**src/rtl/event_ram_cnt_man.sv**
```systemverilog
// Per-spill event-RAM write/read counters, occupancy and capacity guard.
// Optional CNT_SNAPSHOT_EN: latch n_write/n_drop at each spill end.
module event_ram_cnt_man #(
  parameter int CNT_W    = 16,
  parameter int CAPACITY = 64
) (
  input  logic             clk,
  input  logic             rst,
  input  logic             live,
  input  logic             wr_done,
  input  logic             rd_done,
  output logic             live_rising,
  output logic [CNT_W-1:0] n_write,
  output logic [CNT_W-1:0] n_read,
  output logic [CNT_W-1:0] n_stored,
  output logic [CNT_W-1:0] n_drop,
  output logic             ram_full,
  output logic             ram_empty,
  output logic             overflow,
  output logic             underflow
`ifdef CNT_SNAPSHOT_EN
  ,
  output logic [CNT_W-1:0] snap_n_write,
  output logic [CNT_W-1:0] snap_n_drop,
  output logic             snap_valid
`endif
);

  localparam logic [CNT_W-1:0] CAP  = CNT_W'(CAPACITY);
  localparam logic [CNT_W-1:0] ONE  = CNT_W'(1);
  localparam logic [CNT_W-1:0] ALL1 = '1;

  logic             live_d;
  logic             rise;
  logic             fall;
  logic             rd_ok;
  logic             wr_ok;
  logic [CNT_W-1:0] st_rd;
  logic [CNT_W-1:0] nw_nx;
  logic [CNT_W-1:0] nr_nx;
  logic [CNT_W-1:0] ns_nx;
  logic [CNT_W-1:0] nd_nx;
  logic             ovf_nx;
  logic             unf_nx;

  assign rise = live & ~live_d;
  assign fall = ~live & live_d;

  // Read is resolved first so a write can use the slot it frees.
  always_comb begin
    rd_ok  = rd_done & (n_stored != '0);
    st_rd  = rd_ok ? n_stored - ONE : n_stored;
    wr_ok  = wr_done & (st_rd < CAP);
    nw_nx  = wr_ok ? n_write + ONE : n_write;
    nr_nx  = rd_ok ? n_read + ONE : n_read;
    ns_nx  = wr_ok ? st_rd + ONE : st_rd;
    nd_nx  = n_drop;
    if (wr_done && !wr_ok && n_drop != ALL1)
      nd_nx = n_drop + ONE;
    ovf_nx = overflow | (wr_done & ~wr_ok);
    unf_nx = underflow | (rd_done & ~rd_ok);
  end

  always_ff @(posedge clk or posedge rst) begin
    if (rst) begin
      live_d      <= 1'b1;
      live_rising <= 1'b0;
      n_write     <= '0;
      n_read      <= '0;
      n_stored    <= '0;
      n_drop      <= '0;
      ram_full    <= 1'b0;
      ram_empty   <= 1'b1;
      overflow    <= 1'b0;
      underflow   <= 1'b0;
    end else begin
      live_d      <= live;
      live_rising <= rise;
      if (rise) begin
        n_write   <= '0;
        n_read    <= '0;
        n_stored  <= '0;
        n_drop    <= '0;
        ram_full  <= 1'b0;
        ram_empty <= 1'b1;
        overflow  <= 1'b0;
        underflow <= 1'b0;
      end else begin
        n_write   <= nw_nx;
        n_read    <= nr_nx;
        n_stored  <= ns_nx;
        n_drop    <= nd_nx;
        ram_full  <= (ns_nx == CAP);
        ram_empty <= (ns_nx == '0);
        overflow  <= ovf_nx;
        underflow <= unf_nx;
      end
    end
  end

`ifdef CNT_SNAPSHOT_EN
  // A fall never coincides with a rise, so nw_nx/nd_nx are the live values.
  always_ff @(posedge clk or posedge rst) begin
    if (rst) begin
      snap_n_write <= '0;
      snap_n_drop  <= '0;
      snap_valid   <= 1'b0;
    end else begin
      snap_valid <= fall;
      if (fall) begin
        snap_n_write <= nw_nx;
        snap_n_drop  <= nd_nx;
      end
    end
  end
`else
  logic unused_fall;
  assign unused_fall = fall;
`endif

endmodule

```
**config.mk**
```make
export PLATFORM = asap7
export DESIGN_NAME = event_ram_cnt_man
export DESIGN_NICKNAME = d
export VERILOG_FILES = /design/src/rtl/event_ram_cnt_man.sv
export SDC_FILE = /design/constraint.sdc
export NUM_CORES = 1
export LEC_CHECK = 0
export CAP_MARGIN = 20
export CORE_ASPECT_RATIO = 0.5
export CORE_MARGIN = 1
export CORE_UTILIZATION = 30
export CORNER = WC
export CTS_CLUSTER_SIZE = 30
export DETAILED_ROUTE_END_ITERATION = 8
export DONT_BUFFER_PORTS = 1
export HOLD_SLACK_MARGIN = 15.0
export PLACE_DENSITY = 0.51
export SLEW_MARGIN = 15
export SYNTH_ARGS = -nofsm -noshare
export SYNTH_HDL_FRONTEND = slang
export SYNTH_SLANG_ARGS = --single-unit
```
**constraint.sdc**
```tcl
# times in ps, capacitances in fF
create_clock -name clk -period 810 [get_ports clk]
set_clock_uncertainty 10 [all_clocks]
set_input_delay 81 -clock clk [delete_from_list [all_inputs] [get_ports clk]]
set_output_delay 81 -clock clk [all_outputs]
set_load 0.5 [all_outputs]
```
==> results of run 1 <==
## sequential cells by signal, summed over array words and instances (netlist names)
name and count:
ram_empty 1, underflow 1, live_rising 1, n_write 16, ram_full 1, overflow 1, n_stored 16, n_drop 16
n_read 16, live_d 1
## worst paths after layout
check,startpoint,end,slack (ps),cells after the start
worst max-delay path,n_stored[5],n_drop[3],46,10
worst min-delay path,rst,n_read[13],14,2
worst max register to register,n_stored[5],n_drop[3],46,10
worst min register to register,n_drop[15],n_drop[15],74,1
max in group asynchronous,rst,n_read[8],573,3
min in group clk,live,live_d,30,3
## where the power goes
part,internal [mW],switching (mW)
registers,0.0726,0.0123
clock network,0.0331,0.0291
logic,0.0897,0.104
## timing repair
item / 4_1_cts / 5_1_grt
resized for setup: 0 / 0
hold buffers: 5 / 0
hold endpoints to repair: 39 / 0
## cells in the final DEF (no fill, tap or decap), types with 2 or more instances in the layout
master       netlist  final
AND2x2            34     34
AND3x1            38     38
AND4x1            12     12
AND5x1             3      3
AO21x1            14     14
AOI21x1            6      6
BUFx10             0      4
BUFx2             13     15
BUFx4              0      9
DFFASRHQNx1       70     70
INVx1             74     73
INVx3              0      2
INVx4              0      2
NAND2x1           19     19
NAND2x2            2      2
NAND3x1            2      2
NOR2x1            11     11
NOR3x1             3      3
OA211x2            9      9
OA21x2             4      4
OAI21x1           20     20
OAI22x1            2      2
OR2x2              9      9
OR3x1             17     17
OR4x1              7      7
OR5x1              9      9
TIEHIx1            1     70
XNOR2x2           27     27
## stage by stage
| stage | instances | utilization (%) | total power, mW |
|---|---|---|---|
| after floorplan | 486 | - | 0.2572 |
| after global placement | 552 | 32.91 | 0.2808 |
| after detailed placement | 552 | 32.91 | 0.2812 |
| after CTS | 573 | 34.14 | 0.3442 |
| after global routing | 573 | 34.14 | 0.3578 |
| final | 573 | 34.14 | 0.3415 |
## cells by family (layout without fill, tap and decap cells)
| group | count (synthesis) | after routing | share of synthesized area (%) |
|---|---|---|---|
| AO/OA/AOI/OAI | 59 | 59 | 11.51 |
| XOR/XNOR | 29 | 29 | 8.006 |
| buffers and inverters | 91 | 106 | 7.881 |
| flip-flops | 70 | 70 | 45.53 |
| other | 1 | 70 | 0.07506 |
| AND/OR/NAND/NOR | 167 | 167 | 27.00 |
## layout make-up
cell class / count / area (um^2)
tie: 70 / 3.062
fill: 934 / 125.8
timing repair buffer: 16 / 1.181
sequential: 70 / 26.54
multi-input combinational: 255 / 27.10
clock buffer: 13 / 1.735
tap: 72 / 2.100
clock inverter: 3 / 0.2479
inverter: 74 / 3.266
## Yosys cell counts (all sizes together)
library cell,number
INV,74
DFFASRHQN,70
AND3,39
AND2,34
XNOR2,28
NAND2,21
OAI21,20
BUF,17
OR3,17
AO21,14
AND4,12
NOR2,11
OA211,9
OR2,9
OR5,9
OR4,7
AOI21,6
OA21,4
AND5,3
NOR3,3
NAND3,2
OAI22,2
AO221,1
AO31,1
AOI211,1
AOI22,1
TIEHI,1
XOR2,1
## per-layer routing
layer / track usage (%) / vias up / wire, um
M5: 1.746 / 0 / 60
M4: 2.646 / 72 / 107
M7: 0 / - / 0
M6: 0 / 0 / 0
M1: - / 1458 / -
M2: 13.54 / 2263 / 514
M3: 11.52 / 214 / 561
==> results.yml, run 1 <==
status:
  run_status: "finished, final reports clean"
clock_tree:
  clk_path_buf_depth: 2
  worst_skew_pair.late_latency_ps: 92
  tritoncts_clock_tree: "built"
  post-cts-setup-buffers: 0
  htree_num_levels: 3
  worst_setup_hold_path_clk_slew_ps: 35
  clock-sinks: 70
  cts_inserted_buffers: 9
  ctsRootBufferMaster: "BUFx4"
finish:
  area_growth_syn_to_layout_pct: 11.93
  non_filler_cell_area_final_um2: 65.23
  diodes: 0
  drive_gt1_share_pct: 24.15
  post_layout_net_count: 501
global_routing:
  grt_overflow: 0
  groute.usage.overall_pct: 6.002
  grt_first_pass_wirelength_um: 1945
  first_global_vias: 3705
  grt_start_max_net_pins: 58
sta:
  finalSetupTns_ps: 0
  worst_pin_slew_ps: 215.3
  clock_period_minus_final_worst_setup_slack_ps: 763.7
  finalHoldViolations: 0
  setup-violations-final: 0
  tcrit_tclk_final_pct: 94.29
  final.setup.worst_slack_ps: 46.25
  maxClockFrequency_mhz: 1309
  relSlewSlack_pct: 32.73
  final.hold.worst_slack_ps: 14.09
  final_max_slew_viols: 0
  rsz0062_at_grt: "no"
synthesis:
  ys_seq_elements: 70
  synth.area.top_cells: "DFFASRHQNx1 (46%), XNOR2x2 (7.4%), AND3x1 (5.7%)"
  syn-instance-count: 417
  mean_cell_area_of_the_mapped_netlist_um2: 0.1398
  yosysUniqueCellTypes: 33
  synth_top_area_cell: "DFFASRHQNx1"
  synth_sequential_area_ratio_pct: 45.53
  mappedNetlistArea_um2: 58.28
  fraction_of_synthesized_cell_area_taken_by_the_top_area_cell_type_pct: 45.53
  yosysWarnings: 1
routing:
  routed_wl_um: 1244
  detail_route.vias_per_cell: 6.993
  drt_first_pass_iters: 4
  drt_iter0_markers: 127
  wire_per_inst_um: 2.171
  drc: 0
  vias: 4007
  antenna_violating_nets_post_route: 0
place:
  finalWeightedCongestion: 0.5645
  preCtsSetupSlack_ps: 51.53
  dp.final_hpwl_um: 918.7
  io_buffers: 0
  dpl_cell_area_um2: 62.88
floorplan:
  floorplan.initialDensity_pct: 30.50
  floorplan.die.height_um: 11.86
  top_level_i_o_count: 74
  die_w_um: 21.71
  coreArea_um2: 191.1
  num_rows: 36
  die_ar_um2: 257.4
setup_path:
  worst_path_slowest_cell: "AND4x1"
  worstPathCellList: "AND4x1, AND3x1, AND4x1, OA211x2, AND3x1, AO221x1, BUFx2, OR4x1, XNOR2x2, AND2x2"
  crit_required_ps: 868
  path_max_fanout: 9
  critical_path.max_stage_delay_ps: 108
  setup.worst_path.class: "reg2reg"
  critical_path.top_delay_family: "simple AND/OR/NAND/NOR gates"
  worst-endpoint-arrival_ps: 822
  start_kind: "flop"
  crit_path_end_kind: "flop"
  critical_path.n_buffers_inverters: 1
power_and_ir_drop:
  power_density_nw_per_um2: 5236
  leakagePower_nw: 677.8
  ir_worst_vdd_v: 0.001261
hold_path:
  hp-class: "in2async"
run:
  max_cap_viol_count: 0
Note: power is estimated with default switching activity, not from simulation.
==> run 2: changes to the inputs <==
--- a/config.mk
+++ b/config.mk
@@ -14,7 +14,7 @@
 export DETAILED_ROUTE_END_ITERATION = 8
 export DONT_BUFFER_PORTS = 1
 export HOLD_SLACK_MARGIN = 15.0
-export PLACE_DENSITY = 0.51
+export PLACE_DENSITY = 0.49
 export SLEW_MARGIN = 15
 export SYNTH_ARGS = -nofsm -noshare
 export SYNTH_HDL_FRONTEND = slang
==> results.yml, run 2 (synthesis results as in run 1) <==
sta:
  finalHoldViolations: 0
  worst_pin_slew_ps: 226.1
  relSlewSlack_pct: 29.34
  tcrit_tclk_final_pct: 93.28
  maxClockFrequency_mhz: 1324
  finalSetupTns_ps: 0
  final_max_slew_viols: 0
  rsz0062_at_grt: "no"
  clock_period_minus_final_worst_setup_slack_ps: 755.6
  setup-violations-final: 0
global_routing:
  grt_first_pass_wirelength_um: 1932
  grt_start_max_net_pins: 58
  first_global_vias: 3538
  grt_overflow: 0
  groute.usage.overall_pct: 5.984
setup_path:
  worstPathCellList: "AND4x1, AND3x1, AND4x1, OA211x2, AND3x1, AO221x1, OR5x1, OR3x1, AND3x1"
  critical_path.top_delay_family: "simple AND/OR/NAND/NOR gates"
  crit_path_start: "n_stored[5]"
  critical_path.max_stage_delay_ps: 108
  worst_path_slowest_cell: "AND4x1"
  ff2ff_setup_slack_ps: 54
  timing.rr.start: "n_stored[5]"
  crit_path_frequent_cell: "AND3x1"
  reg2reg_depth: 9
  setup.worst_path.class: "reg2reg"
  start_kind: "flop"
  crit_path_end_kind: "flop"
  crit_required_ps: 864
  critical_path.n_buffers_inverters: 0
  rr_endpoint: "n_drop[11]"
  worst-endpoint-arrival_ps: 809
  path_max_fanout: 9
run:
  max_cap_viol_count: 0
power_and_ir_drop:
  cell_internal_pwr_mw: 0.1931
  power.total_mw: 0.3384
  power_frac_comb_pct: 57.4
  leakagePower_nw: 674.3
  sequentialPowerShare_pct: 25.3
  swShare_pct: 42.73
  netSwitchingPower_mw: 0.1446
  power_density_nw_per_um2: 5196
  ir_worst_vdd_v: 0.001421
  clock_power_share_pct: 17.2
finish:
  diodes: 0
  post-route-util_pct: 34.09
  post_layout_net_count: 502
  drive_gt1_share_pct: 24.30
  layout_common_cells: "INVx1 (73), DFFASRHQNx1 (70), TIEHIx1 (70)"
  final-instance-count-excl-fill: 574
  area_growth_syn_to_layout_pct: 11.76
  layout_commonest_cell: "INVx1"
place:
  io_buffers: 0
  dp.final_hpwl_um: 921.1
  dp.cells: 553
  finalWeightedCongestion: 0.5530
floorplan:
  floorplan.initialDensity_pct: 30.50
  die_ar_um2: 257.4
  die_w_um: 21.71
  floorplan.die.height_um: 11.86
  coreArea_um2: 191.1
  top_level_i_o_count: 74
  num_rows: 36
routing:
  drc: 0
  antenna_violating_nets_post_route: 0
  vias: 4001
  detail_route.vias_per_cell: 6.970
  wire_per_inst_um: 2.190
  routed_wl_um: 1257
  drt_first_pass_iters: 4
  drt_iter0_markers: 123
clock_tree:
  cts-resized-gates: 0
  worst_setup_hold_path_clk_slew_ps: 35
  clk_path_buf_depth: 2
  htree_num_levels: 3
  ctsRootBufferMaster: "BUFx4"
  worst_skew_pair.late_latency_ps: 93
  post-cts-setup-buffers: 0
  cts_inserted_buffers: 9
  tritoncts_clock_tree: "built"
  clock-sinks: 70
status:
  run_status: "finished, final reports clean"
hold_path:
  hp-class: "in2async"
run 2: changes by cell type in the layout (fill, tap and decap cells not counted):
cell	before	now
BUFx10	4	2
BUFx2	15	17
BUFx3	1	2
BUFx8	0	1
INVx3	2	3
INVx4	2	0
run 2: routing by layer:
layer	routed length, um	up-vias	global-route usage (%)	part of all wire (%)
M1	-	1461	-	-
M2	545	2250	14.35	43
M3	544	224	10.50	43
M4	108	66	2.870	8.6
M5	58	0	1.779	4.6
M6	0	0	0	0
M7	0	-	0	0
run 2: layout make-up:
type / count / area, um^2
fillers: 999 / 125.9
multi-input cells: 255 / 27.10
flip-flops and latches: 70 / 26.54
inverters: 74 / 3.266
tie cells: 70 / 3.062
well taps: 72 / 2.100
clock buffers: 14 / 1.648
repair buffers: 17 / 1.268
clock inverters: 2 / 0.1458
run 2: power groups by stage:
stage	registers, mW	logic (mW)	clock network [mW]
final	0.0857	0.194	0.0584
after floorplan	0.0855	0.172	0
after global placement	0.0873	0.195	0
after detailed placement	0.0874	0.196	0
after CTS	0.0858	0.196	0.0595
after global routing	0.0868	0.206	0.0618
run 2: metrics by stage:
stage               setup WS (ps)  hold WS, ps  instance area, um^2
floorplan                   95.92        52.14                61.29
global placement            68.18        52.27                62.97
detailed placement          59.49        52.28                62.97
CTS                         57.95        26.78                65.13
global route                27.27        25.01                65.13
finish                      54.45        24.73                65.13
run 2: timing repair:
item                                    CTS  global route
hold endpoints to repair                 48             0
hold buffers                              5             0
endpoints found under the setup margin    0             0
run 2: worst max path at each step:
stage | depth (start not counted) | to
6_report | 9 | n_drop[11]
5_1_grt | 9 | n_drop[11]
4_1_cts | 9 | n_drop[11]
3_5_place_dp | 9 | n_drop[11]
3_3_place_gp | 9 | n_drop[11]
2_1_floorplan | 9 | n_read[15]
==> run 3: changes to the inputs <==
--- a/config.mk
+++ b/config.mk
@@ -5,7 +5,8 @@
 export SDC_FILE = /design/constraint.sdc
 export NUM_CORES = 1
 export LEC_CHECK = 0
-export CAP_MARGIN = 20
+export CELL_PAD_IN_SITES_DETAIL_PLACEMENT = 1
+export CELL_PAD_IN_SITES_GLOBAL_PLACEMENT = 1
 export CORE_ASPECT_RATIO = 0.5
 export CORE_MARGIN = 1
 export CORE_UTILIZATION = 30
@@ -14,7 +15,7 @@
 export DETAILED_ROUTE_END_ITERATION = 8
 export DONT_BUFFER_PORTS = 1
 export HOLD_SLACK_MARGIN = 15.0
-export PLACE_DENSITY = 0.49
+export PLACE_DENSITY = 0.57
 export SLEW_MARGIN = 15
 export SYNTH_ARGS = -nofsm -noshare
 export SYNTH_HDL_FRONTEND = slang
==> results.yml, run 3 (synthesis results as in run 1) <==
global_routing:
  grt_start_max_net_pins: 59
  groute.usage.overall_pct: 6.160
  first_global_vias: 3709
  grt_first_pass_wirelength_um: 1993
  grt_overflow: 0
place:
  io_buffers: 0
  finalWeightedCongestion: 0.5505
  dp.final_hpwl_um: 968.4
  preCtsSetupSlack_ps: 67.70
finish:
  area_growth_syn_to_layout_pct: 11.68
  diodes: 0
  multi_input_comb_area_um2: 27.10
  post_layout_net_count: 501
  nFillCells: 1085
  layout_common_cells: "INVx1 (73), DFFASRHQNx1 (70), TIEHIx1 (70)"
  ff_latch_area_um2: 26.54
  drive_gt1_share_pct: 24.15
  layout_commonest_cell: "INVx1"
clock_tree:
  tritoncts_clock_tree: "built"
  clock-sinks: 70
  cts-resized-gates: 0
  clk_path_buf_depth: 2
  worst_skew_pair.late_latency_ps: 92
  htree_num_levels: 3
  ctsRootBufferMaster: "BUFx4"
  worst_setup_hold_path_clk_slew_ps: 36
  post-cts-setup-buffers: 0
  cts_inserted_buffers: 9
routing:
  routed_wl_um: 1291
  routed_m4_length_um: 89
  drt_first_pass_iters: 4
  drc: 0
  detail_route.vias_per_cell: 6.846
  m3RoutedLength_um: 580
  antenna_violating_nets_post_route: 0
  wire_per_inst_um: 2.253
  maxUsedRoutingLayer: "M5"
  m2Wirelength_um: 566
  vias: 3923
  drt_iter0_markers: 91
setup_path:
  setup.worst_path.class: "reg2reg"
  timing.rr.start: "n_stored[5]"
  rr_endpoint: "n_drop[5]"
  start_kind: "flop"
  worst_path_slowest_cell: "DFFASRHQNx1"
  ff2ff_setup_slack_ps: 62
  critical_path.max_stage_delay_ps: 103
  crit_required_ps: 865
  crit_path_end_kind: "flop"
  worst-endpoint-arrival_ps: 803
  reg2reg_depth: 10
  worstPathCellList: "AND4x1, AND3x1, AND4x1, OA211x2, AND3x1, AO221x1, BUFx2, NOR2x1, XNOR2x2, AND2x2"
  path_max_fanout: 8
sta:
  finalSetupTns_ps: 0
  clock_period_minus_final_worst_setup_slack_ps: 747.7
  rsz0062_at_grt: "no"
  maxClockFrequency_mhz: 1337
  final.setup.worst_slack_ps: 62.26
  final_max_slew_viols: 0
  finalHoldViolations: 0
  tcrit_tclk_final_pct: 92.31
  relSlewSlack_pct: 25.63
  setup-violations-final: 0
  worst_pin_slew_ps: 238.0
floorplan:
  coreArea_um2: 191.1
  die_w_um: 21.71
  die_ar_um2: 257.4
  num_rows: 36
  floorplan.die.height_um: 11.86
  floorplan.initialDensity_pct: 30.50
  top_level_i_o_count: 74
hold_path:
  hp-class: "in2async"
power_and_ir_drop:
  ir_worst_vdd_v: 0.001302
  power_density_nw_per_um2: 5198
  leakagePower_nw: 673.4
  power.total_mw: 0.3383
status:
  run_status: "finished, final reports clean"
run:
  max_cap_viol_count: 0
run 3: repair_timing:
| item | in CTS | in global routing |
|---|---|---|
| endpoints found under the setup margin | 0 | 0 |
| endpoints found under the hold margin | 46 | 0 |
| hold buffers | 5 | 0 |
run 3: report_power, final:
part	leakage [nW]	internal, mW	switching [mW]
registers	133	0.0726	0.0132
logic	509	0.0899	0.104
clock network	31.0	0.0281	0.0299
total	673	0.191	0.147
run 3: worst max path at each step:
| stage | startpoint | endpoint | slack [ps] | depth (start not counted) |
|---|---|---|---|---|
| floorplan | n_stored[9] | n_read[15] | 96 | 9 |
| CTS | n_stored[11] | n_read[15] | 63 | 9 |
| finish | n_stored[5] | n_drop[5] | 62 | 10 |
| global route | n_stored[5] | n_drop[5] | 34 | 10 |
| global placement | n_stored[8] | n_read[15] | 76 | 9 |
| detailed placement | n_stored[8] | n_read[15] | 68 | 9 |
run 3: critical path: cells and delay by family, from the launching register on:
family	cells	cell delay, ps
buffers and inverters	1	60
xor gates and xnor gates	1	46
DFF	1	103
AOI/OAI and AO/OA	2	140
and+or+nand+nor	6	358
run 3: through the flow:
step	area, um^2	util, %	std cells	hold slack, ps
after floorplan	61.29	-	486	52.14
after CTS	65.09	34.07	573	24.65
after global placement	62.91	32.93	552	52.25
after global routing	65.09	34.07	573	20.66
final	65.09	34.07	573	17.00
after detailed placement	62.91	32.93	552	52.23
run 3: routing by layer:
metal	GRT usage (%)	up-vias
M5	1.779	0
M2	14.28	2228
M4	2.556	63
M1	-	1459
M7	0	-
M6	0	0
M3	11.60	173
run 3: area by class of cell:
cell class | instances | share of cell area, %
timing repair buffer | 16 | 1.859
tie | 70 | 4.704
inverter | 74 | 5.018
multi-input combinational | 255 | 41.64
tap | 72 | 3.226
clock buffer | 12 | 2.263
clock inverter | 4 | 0.5152
sequential | 70 | 40.77
